### config.mk
export PLATFORM = ihp-sg13g2
export DESIGN_NAME = hazard_ctrl_unit_flat
export DESIGN_NICKNAME = d
export VERILOG_FILES = /design/src/rtl/hazard_ctrl_unit_if.sv /design/src/rtl/hazard_ctrl_unit.sv /design/src/flat_wrapper.sv
export SDC_FILE = /design/constraint.sdc
export NUM_CORES = 1
export LEC_CHECK = 0
export CORE_MARGIN = 25
export CORE_UTILIZATION = 60
export CTS_CLUSTER_SIZE = 8
export DETAILED_ROUTE_END_ITERATION = 7
export DONT_BUFFER_PORTS = 1
export GPL_TIMING_DRIVEN = 0
export PLACE_DENSITY = 0.78
export SYNTH_ARGS = -nofsm -noshare
export SYNTH_HDL_FRONTEND = slang
export SYNTH_SLANG_ARGS = --single-unit
### constraint.sdc
create_clock -name i_Clk -period 3.9 [get_ports i_Clk]
set_clock_uncertainty 0.1 [all_clocks]
set_input_delay 0.39 -clock i_Clk [delete_from_list [all_inputs] [get_ports i_Clk]]
set_output_delay 0.39 -clock i_Clk [all_outputs]
set_load 0.005 [all_outputs]
### src/rtl/hazard_ctrl_unit_if.sv
// Pipeline-side signal bundle of the hazard controller: hazard sources in,
// stall/flush/forward controls and status out.
interface hazard_ctrl_unit_if #(
    parameter int CNT_W = 32
);
    logic [4:0]       i_Rs1D;
    logic [4:0]       i_Rs2D;
    logic [4:0]       i_Rs1E;
    logic [4:0]       i_Rs2E;
    logic [4:0]       i_RdE;
    logic [4:0]       i_RdM;
    logic [4:0]       i_RdW;
    logic             i_PCSrcE;
    logic             i_ResultSrcE_0;
    logic             i_RegWriteM;
    logic             i_RegWriteW;
    logic             i_MemReqM;
    logic             i_MemAckM;
    logic             i_CountClr;

    logic             o_StallF;
    logic             o_StallD;
    logic             o_StallE;
    logic             o_StallM;
    logic             o_FlushD;
    logic             o_FlushE;
    logic             o_FlushW;
    logic [1:0]       o_ForwardAE;
    logic [1:0]       o_ForwardBE;
    logic [CNT_W-1:0] o_StallCount;
    logic [CNT_W-1:0] o_FlushCount;
    logic             o_MemError;

    modport master (
        output i_Rs1D, i_Rs2D, i_Rs1E, i_Rs2E, i_RdE, i_RdM, i_RdW,
               i_PCSrcE, i_ResultSrcE_0, i_RegWriteM, i_RegWriteW,
               i_MemReqM, i_MemAckM, i_CountClr,
        input  o_StallF, o_StallD, o_StallE, o_StallM,
               o_FlushD, o_FlushE, o_FlushW,
               o_ForwardAE, o_ForwardBE,
               o_StallCount, o_FlushCount, o_MemError
    );

    modport slave (
        input  i_Rs1D, i_Rs2D, i_Rs1E, i_Rs2E, i_RdE, i_RdM, i_RdW,
               i_PCSrcE, i_ResultSrcE_0, i_RegWriteM, i_RegWriteW,
               i_MemReqM, i_MemAckM, i_CountClr,
        output o_StallF, o_StallD, o_StallE, o_StallM,
               o_FlushD, o_FlushE, o_FlushW,
               o_ForwardAE, o_ForwardBE,
               o_StallCount, o_FlushCount, o_MemError
    );
endinterface

### src/rtl/hazard_ctrl_unit.sv
// Hazard controller for the 5-stage RV32I core: stalls, flushes, forwarding,
// data-memory wait states, performance counters and a sticky memory timeout.
//
// state    | meaning
// IDLE     | no outstanding data-memory access beyond the current cycle
// MEM_WAIT | access issued earlier, pipeline held until i_MemAckM
module hazard_ctrl_unit #(
    parameter int CNT_W       = 32,
    parameter int MEM_TIMEOUT = 255
) (
    input  logic              i_Clk,
    input  logic              i_Reset_n,
    hazard_ctrl_unit_if.slave if_haz
);
    typedef enum logic {
        IDLE     = 1'b0,
        MEM_WAIT = 1'b1
    } state_t;

    localparam logic [15:0] WAIT_LIMIT = 16'(MEM_TIMEOUT);

    state_t           r_state;
    state_t           w_state_nxt;
    logic             w_mem_stall_raw;
    logic             w_mem_stall;
    logic             w_lw_stall;
    logic             w_stall_fd;
    logic             w_flush_d;
    logic [15:0]      r_wait_cnt;
    logic [15:0]      w_wait_cnt_inc;
    logic             w_wait_tick;
    logic             r_mem_error;
    logic [CNT_W-1:0] r_stall_cnt;
    logic [CNT_W-1:0] r_flush_cnt;

    function automatic logic [1:0] fwd_sel(
        input logic [4:0] rs,
        input logic       reg_write_m,
        input logic [4:0] rd_m,
        input logic       reg_write_w,
        input logic [4:0] rd_w
    );
        if (reg_write_m && (rd_m != 5'd0) && (rd_m == rs))
            return 2'b10;
        else if (reg_write_w && (rd_w != 5'd0) && (rd_w == rs))
            return 2'b01;
        else
            return 2'b00;
    endfunction

    always_ff @(posedge i_Clk or negedge i_Reset_n) begin
        if (!i_Reset_n)
            r_state <= IDLE;
        else
            r_state <= w_state_nxt;
    end

    always_comb begin
        w_state_nxt     = r_state;
        w_mem_stall_raw = 1'b0;
        case (r_state)
            IDLE: begin
                if (if_haz.i_MemReqM && !if_haz.i_MemAckM) begin
                    w_state_nxt     = MEM_WAIT;
                    w_mem_stall_raw = 1'b1;
                end
            end
            MEM_WAIT: begin
                if (if_haz.i_MemAckM)
                    w_state_nxt = IDLE;
                else
                    w_mem_stall_raw = 1'b1;
            end
            default: w_state_nxt = IDLE;
        endcase
    end

    // Reset gates every control output, including the purely input-driven ones.
    assign w_mem_stall = i_Reset_n & w_mem_stall_raw;
    assign w_lw_stall  = i_Reset_n & if_haz.i_ResultSrcE_0 & (if_haz.i_RdE != 5'd0) &
                         ((if_haz.i_Rs1D == if_haz.i_RdE) | (if_haz.i_Rs2D == if_haz.i_RdE));
    assign w_stall_fd  = w_lw_stall | w_mem_stall;
    assign w_flush_d   = i_Reset_n & if_haz.i_PCSrcE & ~w_mem_stall;

    assign if_haz.o_StallF = w_stall_fd;
    assign if_haz.o_StallD = w_stall_fd;
    assign if_haz.o_StallE = w_mem_stall;
    assign if_haz.o_StallM = w_mem_stall;
    assign if_haz.o_FlushW = w_mem_stall;
    assign if_haz.o_FlushD = w_flush_d;
    assign if_haz.o_FlushE = i_Reset_n & (w_lw_stall | if_haz.i_PCSrcE) & ~w_mem_stall;

    assign if_haz.o_ForwardAE = i_Reset_n ?
        fwd_sel(if_haz.i_Rs1E, if_haz.i_RegWriteM, if_haz.i_RdM, if_haz.i_RegWriteW, if_haz.i_RdW) :
        2'b00;
    assign if_haz.o_ForwardBE = i_Reset_n ?
        fwd_sel(if_haz.i_Rs2E, if_haz.i_RegWriteM, if_haz.i_RdM, if_haz.i_RegWriteW, if_haz.i_RdW) :
        2'b00;

    always_ff @(posedge i_Clk or negedge i_Reset_n) begin
        if (!i_Reset_n) begin
            r_stall_cnt <= '0;
            r_flush_cnt <= '0;
        end else if (if_haz.i_CountClr) begin
            r_stall_cnt <= '0;
            r_flush_cnt <= '0;
        end else begin
            if (w_stall_fd && !(&r_stall_cnt))
                r_stall_cnt <= r_stall_cnt + CNT_W'(1);
            if (w_flush_d && !(&r_flush_cnt))
                r_flush_cnt <= r_flush_cnt + CNT_W'(1);
        end
    end

    // Counts un-acked MEM_WAIT cycles; the error lands on the edge ending the
    // MEM_TIMEOUT-th one.
    assign w_wait_tick    = (r_state == MEM_WAIT) && !if_haz.i_MemAckM;
    assign w_wait_cnt_inc = r_wait_cnt + 16'd1;

    always_ff @(posedge i_Clk or negedge i_Reset_n) begin
        if (!i_Reset_n) begin
            r_wait_cnt  <= '0;
            r_mem_error <= 1'b0;
        end else begin
            if ((r_state == IDLE) && (w_state_nxt == MEM_WAIT))
                r_wait_cnt <= '0;
            else if (w_wait_tick && (r_wait_cnt != WAIT_LIMIT))
                r_wait_cnt <= w_wait_cnt_inc;
            if (w_wait_tick && (w_wait_cnt_inc == WAIT_LIMIT))
                r_mem_error <= 1'b1;
        end
    end

    assign if_haz.o_StallCount = r_stall_cnt;
    assign if_haz.o_FlushCount = r_flush_cnt;
    assign if_haz.o_MemError   = r_mem_error;
endmodule
### src/flat_wrapper.sv
// flat-port wrapper written by rule: the top's interface ports become plain ports
module hazard_ctrl_unit_flat 
#(
    parameter int CNT_W       = 32,
    parameter int MEM_TIMEOUT = 255
)
  (i_Clk, i_Reset_n, if_haz_i_Rs1D, if_haz_i_Rs2D, if_haz_i_Rs1E, if_haz_i_Rs2E, if_haz_i_RdE, if_haz_i_RdM, if_haz_i_RdW, if_haz_i_PCSrcE, if_haz_i_ResultSrcE_0, if_haz_i_RegWriteM, if_haz_i_RegWriteW, if_haz_i_MemReqM, if_haz_i_MemAckM, if_haz_i_CountClr, if_haz_o_StallF, if_haz_o_StallD, if_haz_o_StallE, if_haz_o_StallM, if_haz_o_FlushD, if_haz_o_FlushE, if_haz_o_FlushW, if_haz_o_ForwardAE, if_haz_o_ForwardBE, if_haz_o_StallCount, if_haz_o_FlushCount, if_haz_o_MemError);
  hazard_ctrl_unit_if #(.CNT_W(CNT_W)) if_haz_i ();
  input  logic i_Clk;
  input  logic i_Reset_n;
  input wire logic [$bits(if_haz_i.i_Rs1D)-1:0] if_haz_i_Rs1D;
  input wire logic [$bits(if_haz_i.i_Rs2D)-1:0] if_haz_i_Rs2D;
  input wire logic [$bits(if_haz_i.i_Rs1E)-1:0] if_haz_i_Rs1E;
  input wire logic [$bits(if_haz_i.i_Rs2E)-1:0] if_haz_i_Rs2E;
  input wire logic [$bits(if_haz_i.i_RdE)-1:0] if_haz_i_RdE;
  input wire logic [$bits(if_haz_i.i_RdM)-1:0] if_haz_i_RdM;
  input wire logic [$bits(if_haz_i.i_RdW)-1:0] if_haz_i_RdW;
  input wire logic [$bits(if_haz_i.i_PCSrcE)-1:0] if_haz_i_PCSrcE;
  input wire logic [$bits(if_haz_i.i_ResultSrcE_0)-1:0] if_haz_i_ResultSrcE_0;
  input wire logic [$bits(if_haz_i.i_RegWriteM)-1:0] if_haz_i_RegWriteM;
  input wire logic [$bits(if_haz_i.i_RegWriteW)-1:0] if_haz_i_RegWriteW;
  input wire logic [$bits(if_haz_i.i_MemReqM)-1:0] if_haz_i_MemReqM;
  input wire logic [$bits(if_haz_i.i_MemAckM)-1:0] if_haz_i_MemAckM;
  input wire logic [$bits(if_haz_i.i_CountClr)-1:0] if_haz_i_CountClr;
  output wire logic [$bits(if_haz_i.o_StallF)-1:0] if_haz_o_StallF;
  output wire logic [$bits(if_haz_i.o_StallD)-1:0] if_haz_o_StallD;
  output wire logic [$bits(if_haz_i.o_StallE)-1:0] if_haz_o_StallE;
  output wire logic [$bits(if_haz_i.o_StallM)-1:0] if_haz_o_StallM;
  output wire logic [$bits(if_haz_i.o_FlushD)-1:0] if_haz_o_FlushD;
  output wire logic [$bits(if_haz_i.o_FlushE)-1:0] if_haz_o_FlushE;
  output wire logic [$bits(if_haz_i.o_FlushW)-1:0] if_haz_o_FlushW;
  output wire logic [$bits(if_haz_i.o_ForwardAE)-1:0] if_haz_o_ForwardAE;
  output wire logic [$bits(if_haz_i.o_ForwardBE)-1:0] if_haz_o_ForwardBE;
  output wire logic [$bits(if_haz_i.o_StallCount)-1:0] if_haz_o_StallCount;
  output wire logic [$bits(if_haz_i.o_FlushCount)-1:0] if_haz_o_FlushCount;
  output wire logic [$bits(if_haz_i.o_MemError)-1:0] if_haz_o_MemError;
  assign if_haz_i.i_Rs1D = if_haz_i_Rs1D;
  assign if_haz_i.i_Rs2D = if_haz_i_Rs2D;
  assign if_haz_i.i_Rs1E = if_haz_i_Rs1E;
  assign if_haz_i.i_Rs2E = if_haz_i_Rs2E;
  assign if_haz_i.i_RdE = if_haz_i_RdE;
  assign if_haz_i.i_RdM = if_haz_i_RdM;
  assign if_haz_i.i_RdW = if_haz_i_RdW;
  assign if_haz_i.i_PCSrcE = if_haz_i_PCSrcE;
  assign if_haz_i.i_ResultSrcE_0 = if_haz_i_ResultSrcE_0;
  assign if_haz_i.i_RegWriteM = if_haz_i_RegWriteM;
  assign if_haz_i.i_RegWriteW = if_haz_i_RegWriteW;
  assign if_haz_i.i_MemReqM = if_haz_i_MemReqM;
  assign if_haz_i.i_MemAckM = if_haz_i_MemAckM;
  assign if_haz_i.i_CountClr = if_haz_i_CountClr;
  assign if_haz_o_StallF = if_haz_i.o_StallF;
  assign if_haz_o_StallD = if_haz_i.o_StallD;
  assign if_haz_o_StallE = if_haz_i.o_StallE;
  assign if_haz_o_StallM = if_haz_i.o_StallM;
  assign if_haz_o_FlushD = if_haz_i.o_FlushD;
  assign if_haz_o_FlushE = if_haz_i.o_FlushE;
  assign if_haz_o_FlushW = if_haz_i.o_FlushW;
  assign if_haz_o_ForwardAE = if_haz_i.o_ForwardAE;
  assign if_haz_o_ForwardBE = if_haz_i.o_ForwardBE;
  assign if_haz_o_StallCount = if_haz_i.o_StallCount;
  assign if_haz_o_FlushCount = if_haz_i.o_FlushCount;
  assign if_haz_o_MemError = if_haz_i.o_MemError;
  hazard_ctrl_unit #(.CNT_W(CNT_W), .MEM_TIMEOUT(MEM_TIMEOUT)) u_core (.i_Clk(i_Clk), .i_Reset_n(i_Reset_n), .if_haz(if_haz_i));
endmodule
; Yosys cells after proc, flatten, opt, wreduce, memory -nomap -nowiden
; Index checks and enable logic that the tools add are counted.
[classes]
add_sub_neg = 3
n_eq_ne = 8
muxes = 15
bitwise = 13
reduce_logical = 24
[op_table]
columns = op, count
row1 = 32-bit 2-to-1 mux, 4
row2 = "32-bit by 1-bit adder with 32-bit output, second input constant", 2
row3 = 32-bit AND reduction, 2
row4 = 16-bit 2-to-1 mux, 2
row5 = 5-bit == test, 6
row6 = "16-bit by 1-bit adder with 16-bit output, second input constant", 1
row7 = "16-bit by 8-bit == test with 1-bit output, second input constant", 1
row8 = "16-bit by 8-bit != test with 1-bit output, second input constant", 1
row9 = 5-bit nonzero test, 3
row10 = 1-bit logical AND, 13
row11 = 1-bit bitwise AND, 8
row12 = 2-bit 2-to-1 mux, 4
row13 = 2-bit nonzero test, 3
row14 = 1-bit 2-to-1 mux, 4
row15 = 1-bit logical NOT, 3
row16 = 1-bit OR, 3
row17 = 1-bit inverter, 2
row18 = 1-bit one-hot mux with 2 select lines, 1
[word_totals]
ff_bits = 82
input_bits = 44
output_inout_bits = 76
word_cells = 68

; Longest topological paths before layout
; Gate-level depths: netlist of run 1.
[logic_depth]
word_depth = 10
depth_mapped = 9
ltp_nobuf = 6

; Worst setup path after synthesis of run 1
; OpenSTA, ideal clock, no wires.
[synth_path]
path_type = input to output
from = input port if_haz_i_RdE[0]
to = output port if_haz_o_StallF
arrival_time_ns = 1.211
required_ns = 3.410
setup_slack_ns = 2.199
cell_stages = 6
cell_sequence = xor2_1 > nor3_1 > a22oi_1 > o21ai_1 > buf_1 > buf_1
[synth_between]
elab_chain_len = 4
[synth_lines]
columns = element, line
row1 = start: declaration, flat_wrapper.sv:15  ; input wire logic [$bits(if_haz_i.i_RdE)-1:0] if_haz_i_RdE;
row2 = 5-bit == test / 5-bit nonzero test (equally long branches), "hazard_ctrl_unit.sv:81, hazard_ctrl_unit.sv:80"
row3 = 1-bit OR / 1-bit bitwise AND (equally long branches), "hazard_ctrl_unit.sv:81, hazard_ctrl_unit.sv:80"
row4 = 1-bit bitwise AND *, hazard_ctrl_unit.sv:80  ; assign w_lw_stall = i_Reset_n & if_haz.i_ResultSrcE_0 & (if_haz.i_RdE != 5'd0) &
row5 = 1-bit OR *, hazard_ctrl_unit.sv:82  ; assign w_stall_fd = w_lw_stall | w_mem_stall;
row6 = end: declaration, flat_wrapper.sv:25  ; output wire logic [$bits(if_haz_i.o_StallF)-1:0] if_haz_o_StallF;
; Every way passes the cells marked *; elsewhere a longest branch is shown, timed or not.

; Worst setup path in the final report of run 1
[layout_path]
from = register u_core.r_stall_cnt[0], in the netlist u_core.if_haz.o_StallCount[0]
to = register u_core.r_stall_cnt[11], in the netlist u_core.if_haz.o_StallCount[11]
[layout_between]
elab_chain_len = 4
[layout_lines]
columns = element, line
row1 = start: declaration, hazard_ctrl_unit.sv:33  ; logic [CNT_W-1:0] r_stall_cnt;
row2 = start signal: assignment, hazard_ctrl_unit.sv:109  ; r_stall_cnt <= r_stall_cnt + CNT_W'(1);
row3 = branches (longest 4 deep; another with 32-bit by 1-bit adder with 32-bit output), n/a
; Parallel ways; which one is timed is not known. The select of a mux whose other input is x is not followed.
; A chain may end at the register's enable or synchronous reset.

==> qor.csv, run 1 <==
stage,metric,value,unit
setup_path,worstPathArrival,2.08,ns
yosys,avgSynthCellArea,15.2,um2
setup_path,critPathLaunch,u_core.if_haz.o_StallCount[0],
yosys,yosysWarnings,1,
clock_network,post_cts_resized,0,
route,dr_wl_metal3,8790,um
timing,fin_crit,1.98,ns
route,drc,0,
layout,multi_input_area,0.00454,mm2
yosys,synth.top_cell.area_share,44.3,%
yosys,ys_top_cells_by_area,"dfrbpq_1, xnor2_1, nor2_1",
timing,tightestPinTransition,0.459,ns
yosys,syn-num-nets,639,
worst_hold_path,min_path_type,input port to asynchronous set/reset pin,
power_and_ir_drop,p_leak,357,nW
die,rows,32,
clock_network,clock_latency,0.34,ns
timing,setup_violations,0,
placement,port_buffers,0,
die,die_w,173,um
global_routing,grt_pass1_wl,30900,um
global_routing,grt_overflow,0,
placement,placed_area,0.00922,mm2
clock_network,cts.sinks,82,
global_routing,grt_max_degree,89,
yosys,synth_area,0.00907,mm2
layout,drive_gt1_share,5.11,%
clock_network,htree_levels,4,
yosys,synth_comb_area_leader,simple AND/OR/NAND/NOR gates,
yosys,syn_inst,595,
layout,fillers,747,
die,coreArea,0.0148,mm2
route,dr_wl_metal4,804,um
outcome,violations,max-fanout violations,
clock_network,clk_pin_slew,0.03,ns
yosys,synthXorXnorAreaFrac,11.2,%
clock_network,cts_buffer_depth,2,
global_routing,grt_pass1_vias,4333,
yosys,yosys.area_share.simple,29.7,%
layout,diodes,0,
timing,fin_setup_tns,0,ns
die,fp.dieArea,0.0299,mm2
power_and_ir_drop,p_per_area,187,mW/mm2
yosys,synth-compound-area-share,8.94,%
yosys,synthMuxAreaShare,0.200,%
timing,max_freq,0.505,GHz
power_and_ir_drop,ir_drop,3.17,mV
setup_path,reg2reg_from,u_core.if_haz.o_StallCount[0],
yosys,synth.largest_area_cell,dfrbpq_1,
placement,routabilityCongestion,0.645,
run,drv_cap,0,
route,metal2Wirelength,9910,um
layout,final_area,0.00969,mm2
route,ant_nets,0,
yosys,synth_seq_area_share,44.3,%
timing,drv_slew,0,
clock_network,cts_setup_buffers,0,
timing,finalHoldViolCount,0,
die,die_h,173,um
route,dr.first_iter.drc_count,364,
timing,rsz0062_at_grt,no,
clock_network,cts-buffers-inserted,17,
global_routing,track_usage,8.77,%
layout,register_area,0.00402,mm2
route,num_vias,4477,
timing,fanout_violations,1,
route,wire_per_inst,30.3,um
setup_path,cp-start-kind,flip-flop,
yosys,synth_cell_types,33,
placement,hpwlAfterDp,15400,um
clock_network,cts_root_buffer,buf_4,
setup_path,cp_max_fo,8,
route,routed_wl,19600,um
setup_path,path_class,flip-flop to flip-flop,
clock_network,cts_tree,done,
timing,max_slew_margin,81.7,%
die,initial_utilization,61.3,%
yosys,ys_ff_latch,82,
setup_path,worstPathRequired,4.00,ns
die,pin_count,120,
timing,fin_crit_sh,50.8,%
clock_network,hold_buffers,0,
yosys,yosys-top-cells-count,"dfrbpq_1, nor2_1, inv_1, nand3_1, xnor2_1",
global_routing,antenna_found_initial,0,
die,tap_cells,0,
yosys,synth_flop_cell,dfrbpq_1,
outcome,outcome,"finished, violations left",
yosys,yosysMostFrequentCell,dfrbpq_1,
layout,layout-area-overhead-vs-synth,6.76,%
layout,layout.nets,678,
setup_path,cp-end-kind,flip-flop,
route,avgViaCountPerCell,6.93,
route,dr.pass1.iters,5,
-- sequential cells by signal, indices dropped and copies added (netlist names) --
| signal | count |
|---|---|
| u_core.if_haz.o_MemError | 1 |
| u_core.r_state | 1 |
| u_core.if_haz.o_FlushCount | 32 |
| u_core.if_haz.o_StallCount | 32 |
| u_core.r_wait_cnt | 16 |
-- layout by cell type (no fill, tap or decap), types with 12 or more instances in the layout --
cell type	netlist	final
a21o_1	20	20
a21oi_1	31	31
and2_1	15	15
and4_1	12	12
buf_1	24	44
buf_8	1	17
dfrbpq_1	82	82
inv_1	41	55
nand2_1	35	35
nand3_1	41	41
nand4_1	24	24
nor2_1	67	67
nor3_1	34	34
nor4_1	28	28
o21ai_1	26	26
xnor2_1	40	40
xor2_1	30	30
-- cells by family after synthesis --
logic type | Yosys count
muxes | 1
xor gates and xnor gates | 70
DFF | 82
AOI/OAI and AO/OA | 80
buffers and inverters | 75
and+or+nand+nor | 287
-- per-layer routing --
metal   global-route usage (%)  up-vias  share of wire (%)
Metal5                       0        -               0.31
Metal4                   0.146        6                4.1
Metal3                    13.8      176                 45
Metal2                    22.1     2073                 51
Metal1                       -     2222                  -
-- power breakdown --
| group | switching, W | total (W) | internal, W |
|---|---|---|---|
| Sequential | 0.00000711 | 0.00116 | 0.00116 |
| Clock | 0.000237 | 0.000557 | 0.000320 |
| Combinational | 0.0000500 | 0.0000855 | 0.0000355 |
-- through the flow --
stage               util, %  instances  total power (W)  worst slack (ns)  hold slack (ns)
floorplan                 -        595          0.00124              2.20            0.173
global placement       61.3        595          0.00125              1.97            0.205
detailed placement     62.3        615          0.00126              1.87            0.211
CTS                    65.4        646          0.00181              1.91           0.0711
global route           65.4        646          0.00186              1.77           0.0640
finish                 65.4        646          0.00181              1.92           0.0581
-- worst paths after layout --
kind / depth (start not counted) / slack, ns / to
worst min-delay path: 0 / 0.06 / u_core.if_haz.o_StallCount[0]
min in group i_Clk: 2 / 0.11 / u_core.if_haz.o_FlushCount[8]
max in group asynchronous: 0 / 3.56 / u_core.r_wait_cnt[5]
worst max register to register: 10 / 1.92 / u_core.if_haz.o_StallCount[11]
worst max-delay path: 10 / 1.92 / u_core.if_haz.o_StallCount[11]
worst min register to register: 1 / 0.21 / u_core.if_haz.o_MemError
-- cell type report --
cell class / instances / share of cell area, %
clock buffer: 17 / 4.05
clock inverter: 14 / 0.787
inverter: 41 / 2.30
timing repair buffer: 20 / 1.50
multi-input combinational: 438 / 46.8
buffer: 34 / 3.05
sequential: 82 / 41.5
-- critical path, cell delays in order, from the launching register on --
cell and delay, ns:
dfrbpq_1 0.20, buf_2 0.12, nand4_1 0.22, nor4_2 0.30, and4_1 0.24, buf_4 0.11
buf_1 0.16, or4_1 0.14, buf_2 0.09, o21ai_1 0.08, a21oi_1 0.08
No activity file was read; power rests on OpenSTA's default activity.
==> run 2, diff against run 1 <==
clock period = 2 ns   (was 3.9 ns; I/O delays follow)
==> qor.csv, run 2 (synthesis gave the netlist of run 1 again) <==
stage,metric,value,unit,change
global_routing,grt_overflow,0,,unchanged
timing,setup_violations,0,,unchanged
setup_path,cp-start-kind,flip-flop,,
clock_network,clock_latency,0.33,ns,about the same
timing,tightestPinTransition,0.489,ns,+0.0294 ns
placement,port_buffers,0,,unchanged
route,num_vias,4531,,+1.2%
layout,layout-area-overhead-vs-synth,8.46,%,
die,tap_cells,0,,unchanged
route,wire_per_inst,30.7,um,+1.4%
setup_path,slowest_delay,0.23,ns,-0.07 ns
layout,layout_common_cells,"dfrbpq_1, nor2_1, inv_1, buf_1, nand3_1",,
layout,register_area,0.00402,mm2,unchanged
setup_path,path_class,flip-flop to flip-flop,,
setup_path,worst_path_most_repeated_cell,buf_2,,
timing,max_freq,0.531,GHz,+5.2%
die,die_w,173,um,unchanged
setup_path,worstPathArrival,1.98,ns,-0.10 ns
clock_network,clk_pin_slew,0.03,ns,about the same
timing,finalHoldViolCount,0,,unchanged
worst_hold_path,min_path_type,input port to flip-flop,,
placement,dp_worst_setup_slack,0.0376,ns,-1.83 ns
route,avgViaCountPerCell,6.92,,-0.18%
power_and_ir_drop,ir_drop,6.13,mV,+93%
clock_network,cts-buffers-inserted,17,,unchanged
outcome,violations,max-fanout violations,,
timing,max_slew_margin,80.5,%,-1.2 points
timing,drv_slew,0,,unchanged
setup_path,worstPathRequired,2.10,ns,-1.90 ns
setup_path,path_cells,buf_2 > nand4_1 > nor4_2 > buf_2 > and4_1 > buf_4 > buf_1 > or4_1 > buf_2 > o21ai_1 > a21oi_1,,
timing,fanout_violations,2,,+1
timing,fin_crit_sh,94.2,%,+43 points
timing,worst_slack,0.117,ns,-1.80 ns
layout,final_util,66.5,%,+1.0 points
route,routed_wl,20100,um,+2.9%
die,die_h,173,um,unchanged
setup_path,critPathSlowestCell,nand4_1,,
setup_path,cp-end-kind,flip-flop,,
layout,layout_commonest_cell,dfrbpq_1,,
die,initial_utilization,61.3,%,unchanged
setup_path,cp_max_fo,8,,unchanged
global_routing,antenna_found_initial,0,,unchanged
outcome,outcome,"finished, violations left",,
clock_network,cts.sinks,82,,unchanged
die,pin_count,120,,unchanged
global_routing,grt_pass1_vias,4352,,+0.44%
placement,hpwlAfterDp,15400,um,unchanged
timing,whs,0.0251,ns,-0.0330 ns
layout,fillers,734,,-1.7%
clock_network,htree_levels,4,,unchanged
global_routing,grt_pass1_wl,31000,um,+0.61%
route,dr.pass1.iters,4,,-1
power_and_ir_drop,fin_total_pwr,0.00355,W,+97%
clock_network,cts_root_buffer,buf_4,,
route,drc,0,,unchanged
layout,layout.nets,687,,+1.3%
clock_network,cts_tree,done,,
layout,drive_gt1_share,5.65,%,+0.54 points
layout,multi_input_area,0.00454,mm2,unchanged
run,drv_cap,0,,unchanged
route,dr.first_iter.drc_count,383,,+5.2%
die,rows,32,,unchanged
clock_network,cts_buffer_depth,2,,unchanged
route,ant_nets,0,,unchanged
timing,fin_crit,1.88,ns,-0.0978 ns
power_and_ir_drop,p_per_area,361,mW/mm2,+94%
global_routing,track_usage,8.82,%,+0.051 points
die,fp.dieArea,0.0299,mm2,unchanged
die,coreArea,0.0148,mm2,unchanged
power_and_ir_drop,p_leak,352,nW,-1.4%
layout,diodes,0,,unchanged
placement,routabilityCongestion,0.645,,unchanged
global_routing,grt_max_degree,89,,unchanged
==> run 2: cell types whose count changed in the layout (fill, tap and decap cells not counted), sizes merged <==
cell	before	now
dlygate4sd3	0	5
buf	71	75
==> run 2: final timing paths <==
kind / start / endpoint / slack, ns / cells after the start
min in group asynchronous: i_Reset_n / u_core.if_haz.o_StallCount[3] / 0.47 / 2
hold reg to reg: u_core.if_haz.o_MemError / u_core.if_haz.o_MemError / 0.21 / 1
hold / removal: if_haz_i_PCSrcE / u_core.if_haz.o_FlushCount[7] / 0.03 / 4
max in group asynchronous: i_Reset_n / u_core.if_haz.o_FlushCount[1] / 1.25 / 2
setup / recovery: u_core.if_haz.o_StallCount[0] / u_core.if_haz.o_StallCount[11] / 0.12 / 11
setup reg to reg: u_core.if_haz.o_StallCount[0] / u_core.if_haz.o_StallCount[11] / 0.12 / 11
==> run 2: per-layer routing <==
metal,routed length (um),part of all wire [%],GRT usage (%),vias to the layer above
Metal5,9,0.045,0,-
Metal1,-,-,-,2238
Metal2,10100,50,22.3,2097
Metal3,9070,45,13.8,192
Metal4,995,4.9,0.146,4
==> run 2: repair_timing <==
action,in CTS,in global routing
endpoints found under the hold margin,86,83
gates resized for setup,0,1
setup buffers,0,3
hold buffers,3,3
setup endpoints to repair,0,14
==> run 2: cell type report <==
| class | instances | area share (%) |
|---|---|---|
| multi-input cells | 438 | 46.1 |
| plain buffers | 34 | 3.01 |
| repair buffers | 29 | 3.04 |
| clock inverters | 14 | 0.774 |
| clock buffers | 17 | 3.98 |
| flip-flops and latches | 82 | 40.8 |
| inverters | 41 | 2.27 |
==> run 2: worst max-delay path: cells and delay by family, from the launching register on <==
| family | cells | cell delay, ns |
|---|---|---|
| and+or+nand+nor | 4 | 0.67 |
| buffers and inverters | 5 | 0.63 |
| DFF | 1 | 0.20 |
| AOI/OAI and AO/OA | 2 | 0.16 |
==> run 2: stage by stage <==
stage | cell area [um2] | cells | setup TNS, ns
2_1_floorplan | 9070 | 595 | 0
3_3_place_gp | 9070 | 595 | 0
3_5_place_dp | 9220 | 615 | 0
4_1_cts | 9730 | 649 | 0
5_1_grt | 9840 | 655 | -0.0399
6_report | 9840 | 655 | 0
==> run 2: where the power goes <==
group | switching (W) | internal (W)
Clock | 0.000461 | 0.000624
Sequential | 0.0000139 | 0.00225
Combinational | 0.000120 | 0.0000784
Total | 0.000595 | 0.00296
==> run 3, diff against run 2 <==
BUFFER_PORTS_ARGS = -buffer_cell sg13g2_buf_2   (was unset)
DONT_BUFFER_PORTS = unset   (was 1)
PLACE_DENSITY = 0.88   (was 0.78)
SETUP_SLACK_MARGIN = 0.4   (was unset)
clock period = 2.4 ns   (was 2 ns; I/O delays follow)
==> qor.csv, run 3 (synthesis gave the netlist of run 1 again) <==
stage,metric,value,unit,change
outcome,outcome,"finished, violations left",,
outcome,violations,max-fanout violations,,
setup_path,cp-start-kind,flip-flop,,
clock_network,cts_tree,done,,
placement,routabilityCongestion,0.596,,-7.5%
run,drv_cap,0,,unchanged
route,num_vias,5011,,+11%
layout,register_area,0.00402,mm2,unchanged
setup_path,path_class,flip-flop to flip-flop,,
timing,rsz0062_at_grt,no,,
route,avgViaCountPerCell,6.38,,-7.8%
global_routing,grt_overflow,0,,unchanged
timing,setup_violations,0,,unchanged
setup_path,worstPathRequired,2.50,ns,+0.40 ns
route,dr.pass1.iters,4,,unchanged
placement,hpwlAfterDp,17000,um,+11%
setup_path,cp_max_fo,8,,unchanged
timing,max_freq,0.541,GHz,+1.8%
die,die_h,173,um,unchanged
setup_path,critPathLaunch,u_core.if_haz.o_StallCount[0],,
setup_path,cp-end-kind,flip-flop,,
setup_path,r2r_slack,0.55,ns,+0.43 ns
clock_network,clock_latency,0.34,ns,about the same
die,initial_utilization,61.3,%,unchanged
worst_hold_path,whs_endpoint,u_core.r_wait_cnt[0],,
die,coreArea,0.0148,mm2,unchanged
timing,fin_crit_sh,77.1,%,-17 points
die,die_w,173,um,unchanged
setup_path,worstReg2RegEnd,u_core.if_haz.o_StallCount[23],,
layout,layout_common_cells,"buf_2, dfrbpq_1, nor2_1, buf_1, inv_1",,
clock_network,htree_levels,4,,unchanged
placement,port_buffers,119,,+119
power_and_ir_drop,p_leak,298,nW,-15%
layout,diodes,0,,unchanged
global_routing,track_usage,9.37,%,+0.55 points
die,fp.dieArea,0.0299,mm2,unchanged
die,pin_count,120,,unchanged
timing,finalHoldViolCount,0,,unchanged
route,routed_wl,21400,um,+6.5%
global_routing,antenna_found_initial,0,,unchanged
layout,fillers,692,,-5.7%
global_routing,grt_pass1_wl,33100,um,+6.5%
power_and_ir_drop,p_per_area,274,mW/mm2,-24%
route,drc,0,,unchanged
layout,layout_commonest_cell,buf_2,,
setup_path,reg2reg_from,u_core.if_haz.o_StallCount[0],,
worst_hold_path,hold_path_depth,3,,-1
clock_network,cts-buffers-inserted,17,,unchanged
worst_hold_path,hold_start,if_haz_i_MemAckM,,
clock_network,cts_root_buffer,buf_4,,
die,tap_cells,0,,unchanged
route,wire_per_inst,27.3,um,-11%
layout,layout.nets,818,,+19%
layout,final_util,74.1,%,+7.6 points
timing,max_slew_margin,85.3,%,+4.8 points
die,rows,32,,unchanged
setup_path,ff2ff_path_depth,11,,unchanged
worst_hold_path,min_path_type,input port to flip-flop,,
layout,drive_gt1_share,20.4,%,+15 points
route,dr.first_iter.drc_count,361,,-5.7%
timing,drv_slew,0,,unchanged
clock_network,clk_pin_slew,0.04,ns,about the same
power_and_ir_drop,ir_drop,6.75,mV,+10%
setup_path,worstPathArrival,1.95,ns,-0.03 ns
power_and_ir_drop,fin_total_pwr,0.00301,W,-15%
route,ant_nets,0,,unchanged
global_routing,grt_max_degree,17,,-81%
clock_network,cts.sinks,82,,unchanged
timing,fin_crit,1.85,ns,-0.0335 ns
clock_network,cts_buffer_depth,2,,unchanged
global_routing,grt_pass1_vias,4803,,+10%
layout,multi_input_area,0.00455,mm2,+0.24%
timing,tightestPinTransition,0.368,ns,-0.120 ns
timing,fanout_violations,1,,-1
layout,layout-area-overhead-vs-synth,20.9,%,
[run 3: changes by cell type in the layout (fill, tap and decap cells not counted), sizes merged]
cell | before | now
buf | 75 | 210
dlygate4sd3 | 5 | 1
[run 3: how the worst max path moves through the flow]
| stage | endpoint | slack [ns] | cells past startpoint |
|---|---|---|---|
| final | u_core.if_haz.o_StallCount[23] | 0.55 | 11 |
| after global routing | u_core.if_haz.o_FlushCount[17] | 0.37 | 14 |
| after CTS | u_core.if_haz.o_FlushCount[17] | 0.41 | 14 |
| after detailed placement | u_core.if_haz.o_FlushCount[17] | -0.08 | 14 |
| after global placement | u_core.if_haz.o_StallCount[10] | -0.34 | 9 |
| after floorplan | u_core.if_haz.o_StallCount[10] | 0.95 | 9 |
[run 3: area by class of cell]
type,instances,area share (%)
Multi-Input combinational cell,438,41.5
Sequential cell,82,36.6
Timing Repair Buffer,160,12.9
Clock buffer,17,3.57
Buffer,34,2.71
Inverter,41,2.03
Clock inverter,14,0.695
[run 3: metrics by stage]
step	TNS [ns]	setup slack [ns]	instance area [um2]	cells	hold slack, ns
final	0	0.550	11000	786	0.0643
after global routing	0	0.368	11000	786	0.0639
after CTS	0	0.413	10900	784	0.00612
after detailed placement	-0.446	-0.0797	10400	750	0.177
after global placement	-8.92	-0.339	10200	714	0.178
after floorplan	0	0.949	9070	595	0.173
[run 3: power breakdown]
group | internal, W | total, W | switching, W
combinational | 0.0000875 | 0.000211 | 0.000124
sequential | 0.00188 | 0.00189 | 0.0000119
clock | 0.000520 | 0.000903 | 0.000383
[run 3: worst max-delay path: stages, from the launching register on]
cell and delay (ns):
dfrbpq_1 0.19, buf_2 0.11, nand4_1 0.20, nor4_2 0.15, buf_2 0.14, nand4_1 0.13
o21ai_1 0.12, buf_2 0.13, buf_8 0.08, buf_1 0.16, nand3_1 0.11, a21oi_1 0.10
[run 3: repair_timing]
item / CTS / global route
pin swaps: 1 / 1
gates resized for setup: 3 / 4
setup endpoints to repair: 20 / 17
cloned: 0 / 0
hold buffers: 0 / 1
hold endpoints to repair: 0 / 1
setup buffers: 3 / 1
[run 3: per-layer routing]
metal / wire length, um / track usage [%] / up-vias
Metal5: 3 / 0 / -
Metal4: 846 / 0.219 / 2
Metal3: 9060 / 13.8 / 168
Metal2: 11500 / 24.8 / 2342
Metal1: - / - / 2499
